--- config.mk ---
export PLATFORM = ihp-sg13g2
export DESIGN_NAME = rb_rr_arbiter_flat
export DESIGN_NICKNAME = d
export VERILOG_FILES = /design/src/rtl/rb_arb_pkg.sv /design/src/rtl/rb_if.sv /design/src/rtl/rr_picker.sv /design/src/rtl/rb_rr_arbiter.sv /design/src/flat_wrapper.sv
export SDC_FILE = /design/constraint.sdc
export NUM_CORES = 1
export LEC_CHECK = 0
export BUFFER_PORTS_ARGS = -buffer_cell sg13g2_buf_2
export CORE_AREA = 18 18 81 84
export DETAILED_ROUTE_END_ITERATION = 7
export DIE_AREA = 0 0 99 102
export GPL_TIMING_DRIVEN = 0
export PLACE_DENSITY_LB_ADDON = 0.1
export SYNTH_ARGS = -nofsm -noshare
export SYNTH_HDL_FRONTEND = slang
export SYNTH_SLANG_ARGS = --single-unit
--- constraint.sdc ---
create_clock -name clk -period 0.93 [get_ports clk]
set_input_delay 0.093 -clock clk [delete_from_list [all_inputs] [get_ports clk]]
set_output_delay 0.093 -clock clk [all_outputs]
set_load 0.02 [all_outputs]
--- src/rtl/rb_arb_pkg.sv ---
// Shared types for the ring-buffer write-port arbiter.
package rb_arb_pkg;

    typedef enum logic {
        IDLE  = 1'b0,
        GRANT = 1'b1
    } arb_state_e;

endpackage

--- src/rtl/rb_if.sv ---
// Valid/ready/data channel into the ring_buffer write side.
interface rb_if #(
    parameter type data_t = logic
);
    logic  valid;
    logic  ready;
    data_t data;

    modport master (output valid, output data, input ready);
    modport slave  (input valid, input data, output ready);
endinterface

--- src/rtl/rr_picker.sv ---
// Rotating-priority encoder: first requester strictly after `last`, wrapping at N.
module rr_picker #(
    parameter int N  = 4,
    parameter int IW = $clog2(N)
) (
    input  logic [N-1:0]  req,
    input  logic [IW-1:0] last,
    output logic [IW-1:0] gnt_idx,
    output logic          any
);

    logic [IW-1:0] cand;

    // Offsets 1..N so that `last` itself is checked last, giving it lowest priority.
    always_comb begin
        gnt_idx = '0;
        any     = 1'b0;
        cand    = '0;
        for (int k = 1; k <= N; k++) begin
            cand = IW'((int'(last) + k) % N);
            if (!any && req[cand]) begin
                gnt_idx = cand;
                any     = 1'b1;
            end
        end
    end

endmodule

--- src/rtl/rb_rr_arbiter.sv ---
// Round-robin arbiter granting one producer at a time a burst on the ring_buffer write port.
module rb_rr_arbiter
    import rb_arb_pkg::*;
#(
    parameter type data_t    = logic,
    parameter int  N         = 4,
    parameter int  MAX_BURST = 8,
    parameter int  IW        = $clog2(N),
    parameter int  BW        = $clog2(MAX_BURST + 1)
) (
    input  logic          clk,
    input  logic          rst,
    input  logic [N-1:0]  in_valid,
    input  logic [N-1:0]  in_last,
    input  data_t         in_data [N],
    output logic [N-1:0]  in_ready,
    rb_if.master          o_bus,
    output logic [IW-1:0] grant_id,
    output logic          busy
);

    arb_state_e    state;
    logic [IW-1:0] last_grant;
    logic [BW-1:0] burst_cnt;

    logic [IW-1:0] pick_idx;
    logic          pick_any;
    logic          cur_valid;
    logic          cur_last;
    logic          beat;
    logic          burst_full;
    logic          release_now;

    rr_picker #(
        .N  (N),
        .IW (IW)
    ) u_picker (
        .req     (in_valid),
        .last    (last_grant),
        .gnt_idx (pick_idx),
        .any     (pick_any)
    );

    assign cur_valid  = in_valid[grant_id];
    assign cur_last   = in_last[grant_id];
    assign beat       = (state == GRANT) && cur_valid && o_bus.ready;
    assign burst_full = (burst_cnt == BW'(MAX_BURST - 1));

    // A GRANT cycle with no pending beat releases immediately; otherwise only an accepted beat can end the burst.
    assign release_now = (state == GRANT) &&
                         (!cur_valid || (beat && (cur_last || burst_full)));

    // Ready depends only on registered state and o_bus.ready, never on in_valid.
    always_comb begin
        o_bus.valid = 1'b0;
        o_bus.data  = in_data[grant_id];
        in_ready    = '0;
        if (state == GRANT) begin
            o_bus.valid        = cur_valid;
            in_ready[grant_id] = o_bus.ready;
        end
    end

    always_ff @(posedge clk or posedge rst) begin
        if (rst) begin
            state      <= IDLE;
            last_grant <= IW'(N - 1);
            grant_id   <= '0;
            burst_cnt  <= '0;
            busy       <= 1'b0;
        end else begin
            case (state)
                IDLE: begin
                    if (pick_any) begin
                        state      <= GRANT;
                        busy       <= 1'b1;
                        grant_id   <= pick_idx;
                        last_grant <= pick_idx;
                        burst_cnt  <= '0;
                    end
                end
                GRANT: begin
                    if (beat) begin
                        burst_cnt <= burst_cnt + BW'(1);
                    end
                    if (release_now) begin
                        state <= IDLE;
                        busy  <= 1'b0;
                    end
                end
                default: begin
                    state <= IDLE;
                    busy  <= 1'b0;
                end
            endcase
        end
    end

endmodule

--- src/flat_wrapper.sv ---
// flat-port wrapper written by rule: the top's interface ports become plain ports
module rb_rr_arbiter_flat import rb_arb_pkg::*;
#(
    parameter type data_t    = logic,
    parameter int  N         = 4,
    parameter int  MAX_BURST = 8,
    parameter int  IW        = $clog2(N),
    parameter int  BW        = $clog2(MAX_BURST + 1)
)
  (clk, rst, in_valid, in_last, in_data, in_ready, grant_id, busy, o_bus_valid, o_bus_data, o_bus_ready);
  rb_if #(.data_t(data_t)) o_bus_i ();
  input  logic clk;
  input  logic rst;
  input  logic [N-1:0] in_valid;
  input  logic [N-1:0] in_last;
  input  data_t in_data[N];
  output logic [N-1:0] in_ready;
  output logic [IW-1:0] grant_id;
  output logic busy;
  output wire logic [$bits(o_bus_i.valid)-1:0] o_bus_valid;
  output wire logic [$bits(o_bus_i.data)-1:0] o_bus_data;
  input wire logic [$bits(o_bus_i.ready)-1:0] o_bus_ready;
  assign o_bus_valid = o_bus_i.valid;
  assign o_bus_data = o_bus_i.data;
  assign o_bus_i.ready = o_bus_ready;
  rb_rr_arbiter #(.data_t(data_t), .N(N), .MAX_BURST(MAX_BURST), .IW(IW), .BW(BW)) u_core (.clk(clk), .rst(rst), .in_valid(in_valid), .in_last(in_last), .in_data(in_data), .in_ready(in_ready), .o_bus(o_bus_i), .grant_id(grant_id), .busy(busy));
endmodule
==> key figures, run 1 <==
Clock tree
  • Hold buffers post-CTS: 0
  • Clock transition at the registers of the reported paths: 0.07 ns
  • H-tree depth: 1
  • # clock sinks: 10
  • Clock buffer depth: 2
  • CTS tree: done
  • Clk Tree Root Cell: buf_2
  • Cts bufs inserted: 3
  • Later-pin clock latency in the skew report: approximately 0.17 ns

Critical path
  • R2R depth: 4
  • Crit path to: o_bus_valid
  • Crit end category: primary output
  • Crit path kind: register to primary output
  • FF-to-FF setup slack: 0 ns
  • Crit path max fanout: 4
  • Crit path required time: 0.84 ns
  • FF-to-FF Start: u_core.grant_id[0]
  • Crit path from: u_core.grant_id[0]
  • Worst r2r dst: u_core.burst_cnt[2]
  • Critical Path AT: 0.88 ns
  • CP startpoint kind: register

Min path
  • Hold Crit Class: primary input to asynchronous set/reset pin

Timing
  • Max-Slew Margin vs Limit: 0.908
  • Highest Clock Rate: 1.03 GHz
  • RSZ-0062 raised after global routing: yes
  • Max-fanout violation count: 0
  • Final worst path period share: 1.05
  • Pins Over Slew Limit: 0
  • Tightest Pin Transition: 0.229 ns
  • Final min period: approximately 0.97 ns
  • Final hold violation count: 0
  • Setup violators final: 3
  • Final clock skew: between 0.003 and 0.004 ns
  • Setup ws final: -0.0446 ns

Place
  • GP Congestion: ~0.45
  • Post-DP HPWL: between 2000 and 2500 µm
  • Port buffer count: 23
  • Setup WS pre-CTS: -0.0461 ns
  • Placed Cells: 113

Drt
  • First-pass DRT Iterations: 4
  • DR DRC count: 0
  • Vias per Instance: about 5.7
  • Wire length on Metal4: 70 µm
  • Wl on Metal2: 1640 µm
  • Total Routed Length: between 2000 and 3000 µm
  • WL per Instance: 23.4 µm
  • Initial DRC Count: 52
  • ANT nets after route: 0
  • Routed vias: 691
  • Wire length on Metal3: 1140 µm

Yosys
  • Area share of the largest cell type after synthesis: 0.371
  • Post-synthesis mux area share: 0.144
  • XOR/XNOR Fraction of Synth Area: 0.0110
  • Total of flip-flops plus latches after synthesis: 10
  • Simple-Gate Fraction of Synth Area: 0.264
  • Mapped Cells: a little under 90
  • Main combinational cell family by area after synthesis: simple AND/OR/NAND/NOR gates
  • Mapped Area: 0.00132 mm²
  • Synth warn: 1
  • Post-Syn Area per Cell: 15.0 µm²
  • Synth area leaders: dfrbpq_1, o21ai_1, mux2_2
  • Syn_nets: 103
  • Post-synth top area cell: dfrbpq_1
  • Compound-cell area share of the yosys netlist: 0.113
  • Netlist cell types: 26
  • Sequential share of the synthesized area: 0.371

Floorplanning
  • I/O pin total: 24
  • Chip width: 99 µm
  • Row Count: 17
  • Tapcell count: 0
  • Starting density of the core: 0.329
  • Area of the die: roughly 0.010 mm²
  • Core region area: 0.00401 mm²
  • Chip Height: 102 µm

Power
  • Maximum vdd drop: 4770 µV
  • Leakage: 154 nW
  • Power per cell area: about 1300 mW/mm²

Final layout
  • Area Growth Syn to Fin: 24.3%
  • ANT cells: 0
  • Finished Layout Cells: 122
  • Share of cells above drive strength 1: 0.344
  • Commonest cells after routing, fill and taps aside: buf_2, inv_1, nor2_1, o21ai_1, buf_1
  • Nets: 138
  • Util after Layout: 0.409
  • Commonest non-fill, non-tap cell in the layout: buf_2

GRT
  • Initial antenna violation count: 0
  • Grt ovf: 0
  • Gr usage total: 0.0396
  • First-pass GRT wire length: 4300 µm
  • Largest net degree at the start of global routing: 9
  • Vias in the first global route: 670

Outcome
  • Status: complete, but fails checks
  • Failing checks: setup timing

Job
  • Max_cap viols: 0
layer usage:
layer / share of wire / GRT usage / up-vias
Metal3: 0.40 / 0.0561 / 16
Metal1: - / - / 378
Metal4: 0.025 / 0 / 0
Metal5: 0 / 0 / -
Metal2: 0.58 / 0.108 / 297
what timing repair did:
item,CTS,global route
hold endpoints to repair,0,0
endpoints found under the setup margin,7,14
setup buffers,3,4
resized for setup,6,5
pin swaps,1,6
critical path, cell delays in order (launching register included):
cell and delay, ns:
dfrbpq_2 0.23, mux2_2 0.19, mux2_2 0.15, nand2_2 0.04, inv_2 0.03, buf_8 0.07
stage by stage:
| step | setup TNS [ns] | area (µm²) | hold WS (ns) | power [W] |
|---|---|---|---|---|
| 2_1_floorplan | -0.123 | 1320 | 0.257 | 0.00159 |
| 3_3_place_gp | -0.0975 | 1530 | 0.287 | 0.00184 |
| 3_5_place_dp | -0.135 | 1540 | 0.302 | 0.00186 |
| 4_1_cts | -0.521 | 1640 | 0.186 | 0.00213 |
| 5_1_grt | -0.563 | 1640 | 0.177 | 0.00226 |
| 6_report | -0.0532 | 1640 | 0.176 | 0.00212 |
report_power, final:
group / internal (W) / switching (W)
Sequential: 0.000811 / 0.000103
Clock: 0.0000765 / 0.000102
Combinational: 0.000535 / 0.000490
synthesized netlist by cell type (all sizes together):
cell     n
nand2    6
mux4     1
xnor2    1
or2      2
nor2     9
nor4     2
inv     12
mux2     8
nor2b    2
a22oi    2
buf      3
a21o     1
nand3b   3
nor3     1
and2     2
dfrbpq  10
o21ai    9
nand4    1
nand3    6
a221oi   1
a21oi    2
nand2b   2
and3     2
sequential cells by signal, indices dropped and copies added, names as in the netlist:
name and flops:
u_core.burst_cnt 4, u_core.last_grant 2, u_core.state 1, u_core.busy 1
u_core.grant_id 2
cell type report:
type                       count  area, µm²
buffer                         1       9.07
inverter                      12       67.1
timing repair buffer          32        312
sequential                    10        495
multi-input combinational     63        722
clock buffer                   4       34.5
fill                         270       2370
worst min path at each step:
stage | startpoint | end | slack (ns) | cells past startpoint
after global placement | u_core.busy | u_core.busy | 0.29 | 2
after global routing | rst | u_core.state | 0.18 | 2
after floorplan | in_valid[1] | u_core.grant_id[1] | 0.26 | 3
after detailed placement | u_core.busy | u_core.busy | 0.30 | 2
after CTS | rst | u_core.grant_id[0] | 0.19 | 2
final | rst | u_core.grant_id[0] | 0.18 | 2
cells by family (layout without fill, tap and decap cells):
family / Yosys count / in the layout
buffers and inverters: 15 / 49
and+or+nand+nor: 38 / 38
DFF: 10 / 10
AOI/OAI and AO/OA: 15 / 15
xor gates and xnor gates: 1 / 1
muxes: 9 / 9
(Power assumes the default switching activity.)
==> inputs of run 2 (changes only) <==
==> constraint.sdc (replaced) <==
create_clock -name clk -period 0.93 [get_ports clk]
set_input_delay 0.186 -clock clk [delete_from_list [all_inputs] [get_ports clk]]
set_output_delay 0.186 -clock clk [all_outputs]
set_load 0.02 [all_outputs]
==> key figures, run 2 (synthesis results as in run 1) <==
Outcome
  • Status: complete, but fails checks (unchanged)
  • Failing checks: setup timing (unchanged)

Timing
  • Final hold violation count: 0 (unchanged)
  • RSZ-0062 raised after global routing: yes (unchanged)
  • Final min period: 1.06 ns (was 0.975 ns)
  • Final clock skew: 0.00655 ns (was 0.00321 ns)
  • Setup ws final: -0.131 ns (was -0.0446 ns)
  • Pins Over Slew Limit: 0 (unchanged)
  • WHS: 0.255 ns (was 0.176 ns)
  • Max-Slew Margin vs Limit: 0.907 (was 0.908)
  • Tightest Pin Transition: 0.232 ns (was 0.229 ns)
  • Max-fanout violation count: 0 (unchanged)
  • Final worst path period share: 1.14 (was 1.05)
  • Highest Clock Rate: 0.942 GHz (was 1.03 GHz)
  • Setup violators final: 9 (was 3)

Floorplanning
  • Tapcell count: 0 (unchanged)
  • I/O pin total: 24 (unchanged)
  • Chip width: 99 µm (unchanged)
  • Area of the die: 0.0101 mm² (unchanged)
  • Core region area: 0.00401 mm² (unchanged)
  • Chip Height: 102 µm (unchanged)
  • Starting density of the core: 0.329 (unchanged)
  • Row Count: 17 (unchanged)

Min path
  • Hold Crit Class: primary input to asynchronous set/reset pin (unchanged)

Drt
  • Initial DRC Count: 58 (was 52)
  • DR DRC count: 0 (unchanged)
  • First-pass DRT Iterations: 4 (unchanged)
  • Wire length on Metal3: 1210 µm (was 1140 µm)
  • Routed vias: 762 (was 691)
  • ANT nets after route: 0 (unchanged)
  • Total Routed Length: 2900 µm (was 2850 µm)
  • Wl on Metal2: 1540 µm (was 1640 µm)
  • WL per Instance: 21.9 µm (was 23.4 µm)
  • Vias per Instance: 5.77 (was 5.66)
  • Wire length on Metal4: 144 µm (was 70 µm)

Place
  • Post-DP HPWL: 2150 µm (was 2220 µm)
  • Placed Cells: 113 (unchanged)
  • Setup WS pre-CTS: -0.0714 ns (was -0.0461 ns)
  • GP Congestion: 0.488 (was 0.453)
  • Port buffer count: 23 (unchanged)

Critical path
  • Critical Path AT: 0.88 ns (about the same)
  • Crit end category: primary output (unchanged)
  • Slowest cell on crit path: dfrbpq_2 (unchanged)
  • R2R depth: 7 (was 4)
  • Critical path depth in cells: 5 (unchanged)
  • Worst path cell trace: mux2_2, mux2_2, nand2_2, inv_2, buf_8 (unchanged)
  • Crit path kind: register to primary output (unchanged)
  • CP startpoint kind: register (unchanged)
  • Crit-path leading delay family: multiplexers (unchanged)
  • WP buf/inv: 2 (unchanged)
  • Most used cell, CP: mux2_2 (unchanged)
  • Crit path max fanout: 4 (unchanged)
  • Delay of the slowest critical-path stage: 0.23 ns (about the same)
  • Crit path required time: 0.74 ns (was 0.84 ns)

GRT
  • First-pass GRT wire length: 4310 µm (was 4300 µm)
  • Vias in the first global route: 715 (was 670)
  • Largest net degree at the start of global routing: 9 (unchanged)
  • Initial antenna violation count: 0 (unchanged)
  • Grt ovf: 0 (unchanged)
  • Gr usage total: 0.0397 (was 0.0396)

Final layout
  • Register area: 495 µm² (unchanged)
  • ANT cells: 0 (unchanged)
  • Commonest cells after routing, fill and taps aside: buf_2, buf_1, inv_1, nor2_1, o21ai_1 (was buf_2, inv_1, nor2_1, o21ai_1, buf_1)
  • Fillers: 257 (was 270)
  • Max FFs per register: 4 (unchanged)
  • Regs by FF count: u_core.burst_cnt: 4 flops, u_core.grant_id: 2 flops, u_core.last_grant: 2 flops (unchanged)
  • Commonest non-fill, non-tap cell in the layout: buf_2 (unchanged)
  • Nets: 148 (was 138)
  • Util after Layout: 0.427 (was 0.409)
  • Finished Layout Cells: 132 (was 122)
  • Reg with most FFs: u_core.burst_cnt (unchanged)
  • Share of cells above drive strength 1: 0.318 (was 0.344)
  • Area Growth Syn to Fin: 29.8% (was 24.3%)
  • Multi-input gate area: 722 µm² (unchanged)

Clock tree
  • Clk Tree Root Cell: buf_2 (unchanged)
  • CTS tree: done (unchanged)
  • # clock sinks: 10 (unchanged)
  • Clock transition at the registers of the reported paths: 0.07 ns (about the same)
  • Cts bufs inserted: 3 (unchanged)
  • H-tree depth: 1 (unchanged)
  • Later-pin clock latency in the skew report: 0.17 ns (about the same)
  • Clock buffer depth: 2 (unchanged)

Power
  • Leakage: 151 nW (was 154 nW)
  • Maximum vdd drop: 12000 µV (was 4770 µV)
  • Power per cell area: 1280 mW/mm² (was 1290 mW/mm²)
  • Total power: 0.00220 W (was 0.00212 W)

Job
  • Max_cap viols: 0 (unchanged)
==> run 2: final cells by class <==
type,instances,area share
multi-input cells,63,0.422
flip-flops and latches,10,0.289
repair buffers,42,0.225
inverters,12,0.0392
clock buffers,4,0.0201
plain buffers,1,0.00530
==> run 2: worst paths after layout <==
path                                    start                   end  slack, ns
setup / recovery           u_core.grant_id[0]           o_bus_valid      -0.13
hold / removal                            rst  u_core.last_grant[1]       0.26
setup reg to reg           u_core.grant_id[0]          u_core.state      -0.06
hold reg to reg                   u_core.busy           u_core.busy       0.31
max in group asynchronous                 rst           u_core.busy       0.37
min in group clk                  in_valid[1]    u_core.grant_id[1]       0.30
==> run 2: report_power, final <==
part,internal (W),total (W),switching (W)
sequential,0.000810,0.000904,0.0000940
clock,0.0000765,0.000181,0.000104
combinational,0.000589,0.00111,0.000524
total,0.00148,0.00220,0.000722
==> run 2: worst reg2reg max path, delay by kind of cell (launching register included) <==
kind | cells | stage delay, ns
mux | 2 | 0.34
flops | 1 | 0.23
buf+inv | 3 | 0.19
compound gates | 1 | 0.07
simple gates | 1 | 0.04
==> run 2: metal layers <==
metal / vias to the layer above / global-route usage / part of all wire
Metal3: 32 / 0.0617 / 0.42
Metal1: 398 / - / -
Metal5: - / 0 / 0
Metal2: 332 / 0.101 / 0.53
Metal4: 0 / 0 / 0.050
==> run 2: what timing repair did <==
item | 4_1_cts | 5_1_grt
setup endpoints to repair | 12 | 16
hold buffers | 0 | 0
setup buffers | 11 | 7
pin swaps | 2 | 5
gates resized for setup | 6 | 4
==> run 2: stage by stage <==
step / cell area (µm²) / setup TNS, ns
2_1_floorplan: 1320 / -0.123
3_3_place_gp: 1530 / -0.400
3_5_place_dp: 1550 / -0.373
4_1_cts: 1700 / -1.20
5_1_grt: 1710 / -1.22
6_report: 1710 / -0.467
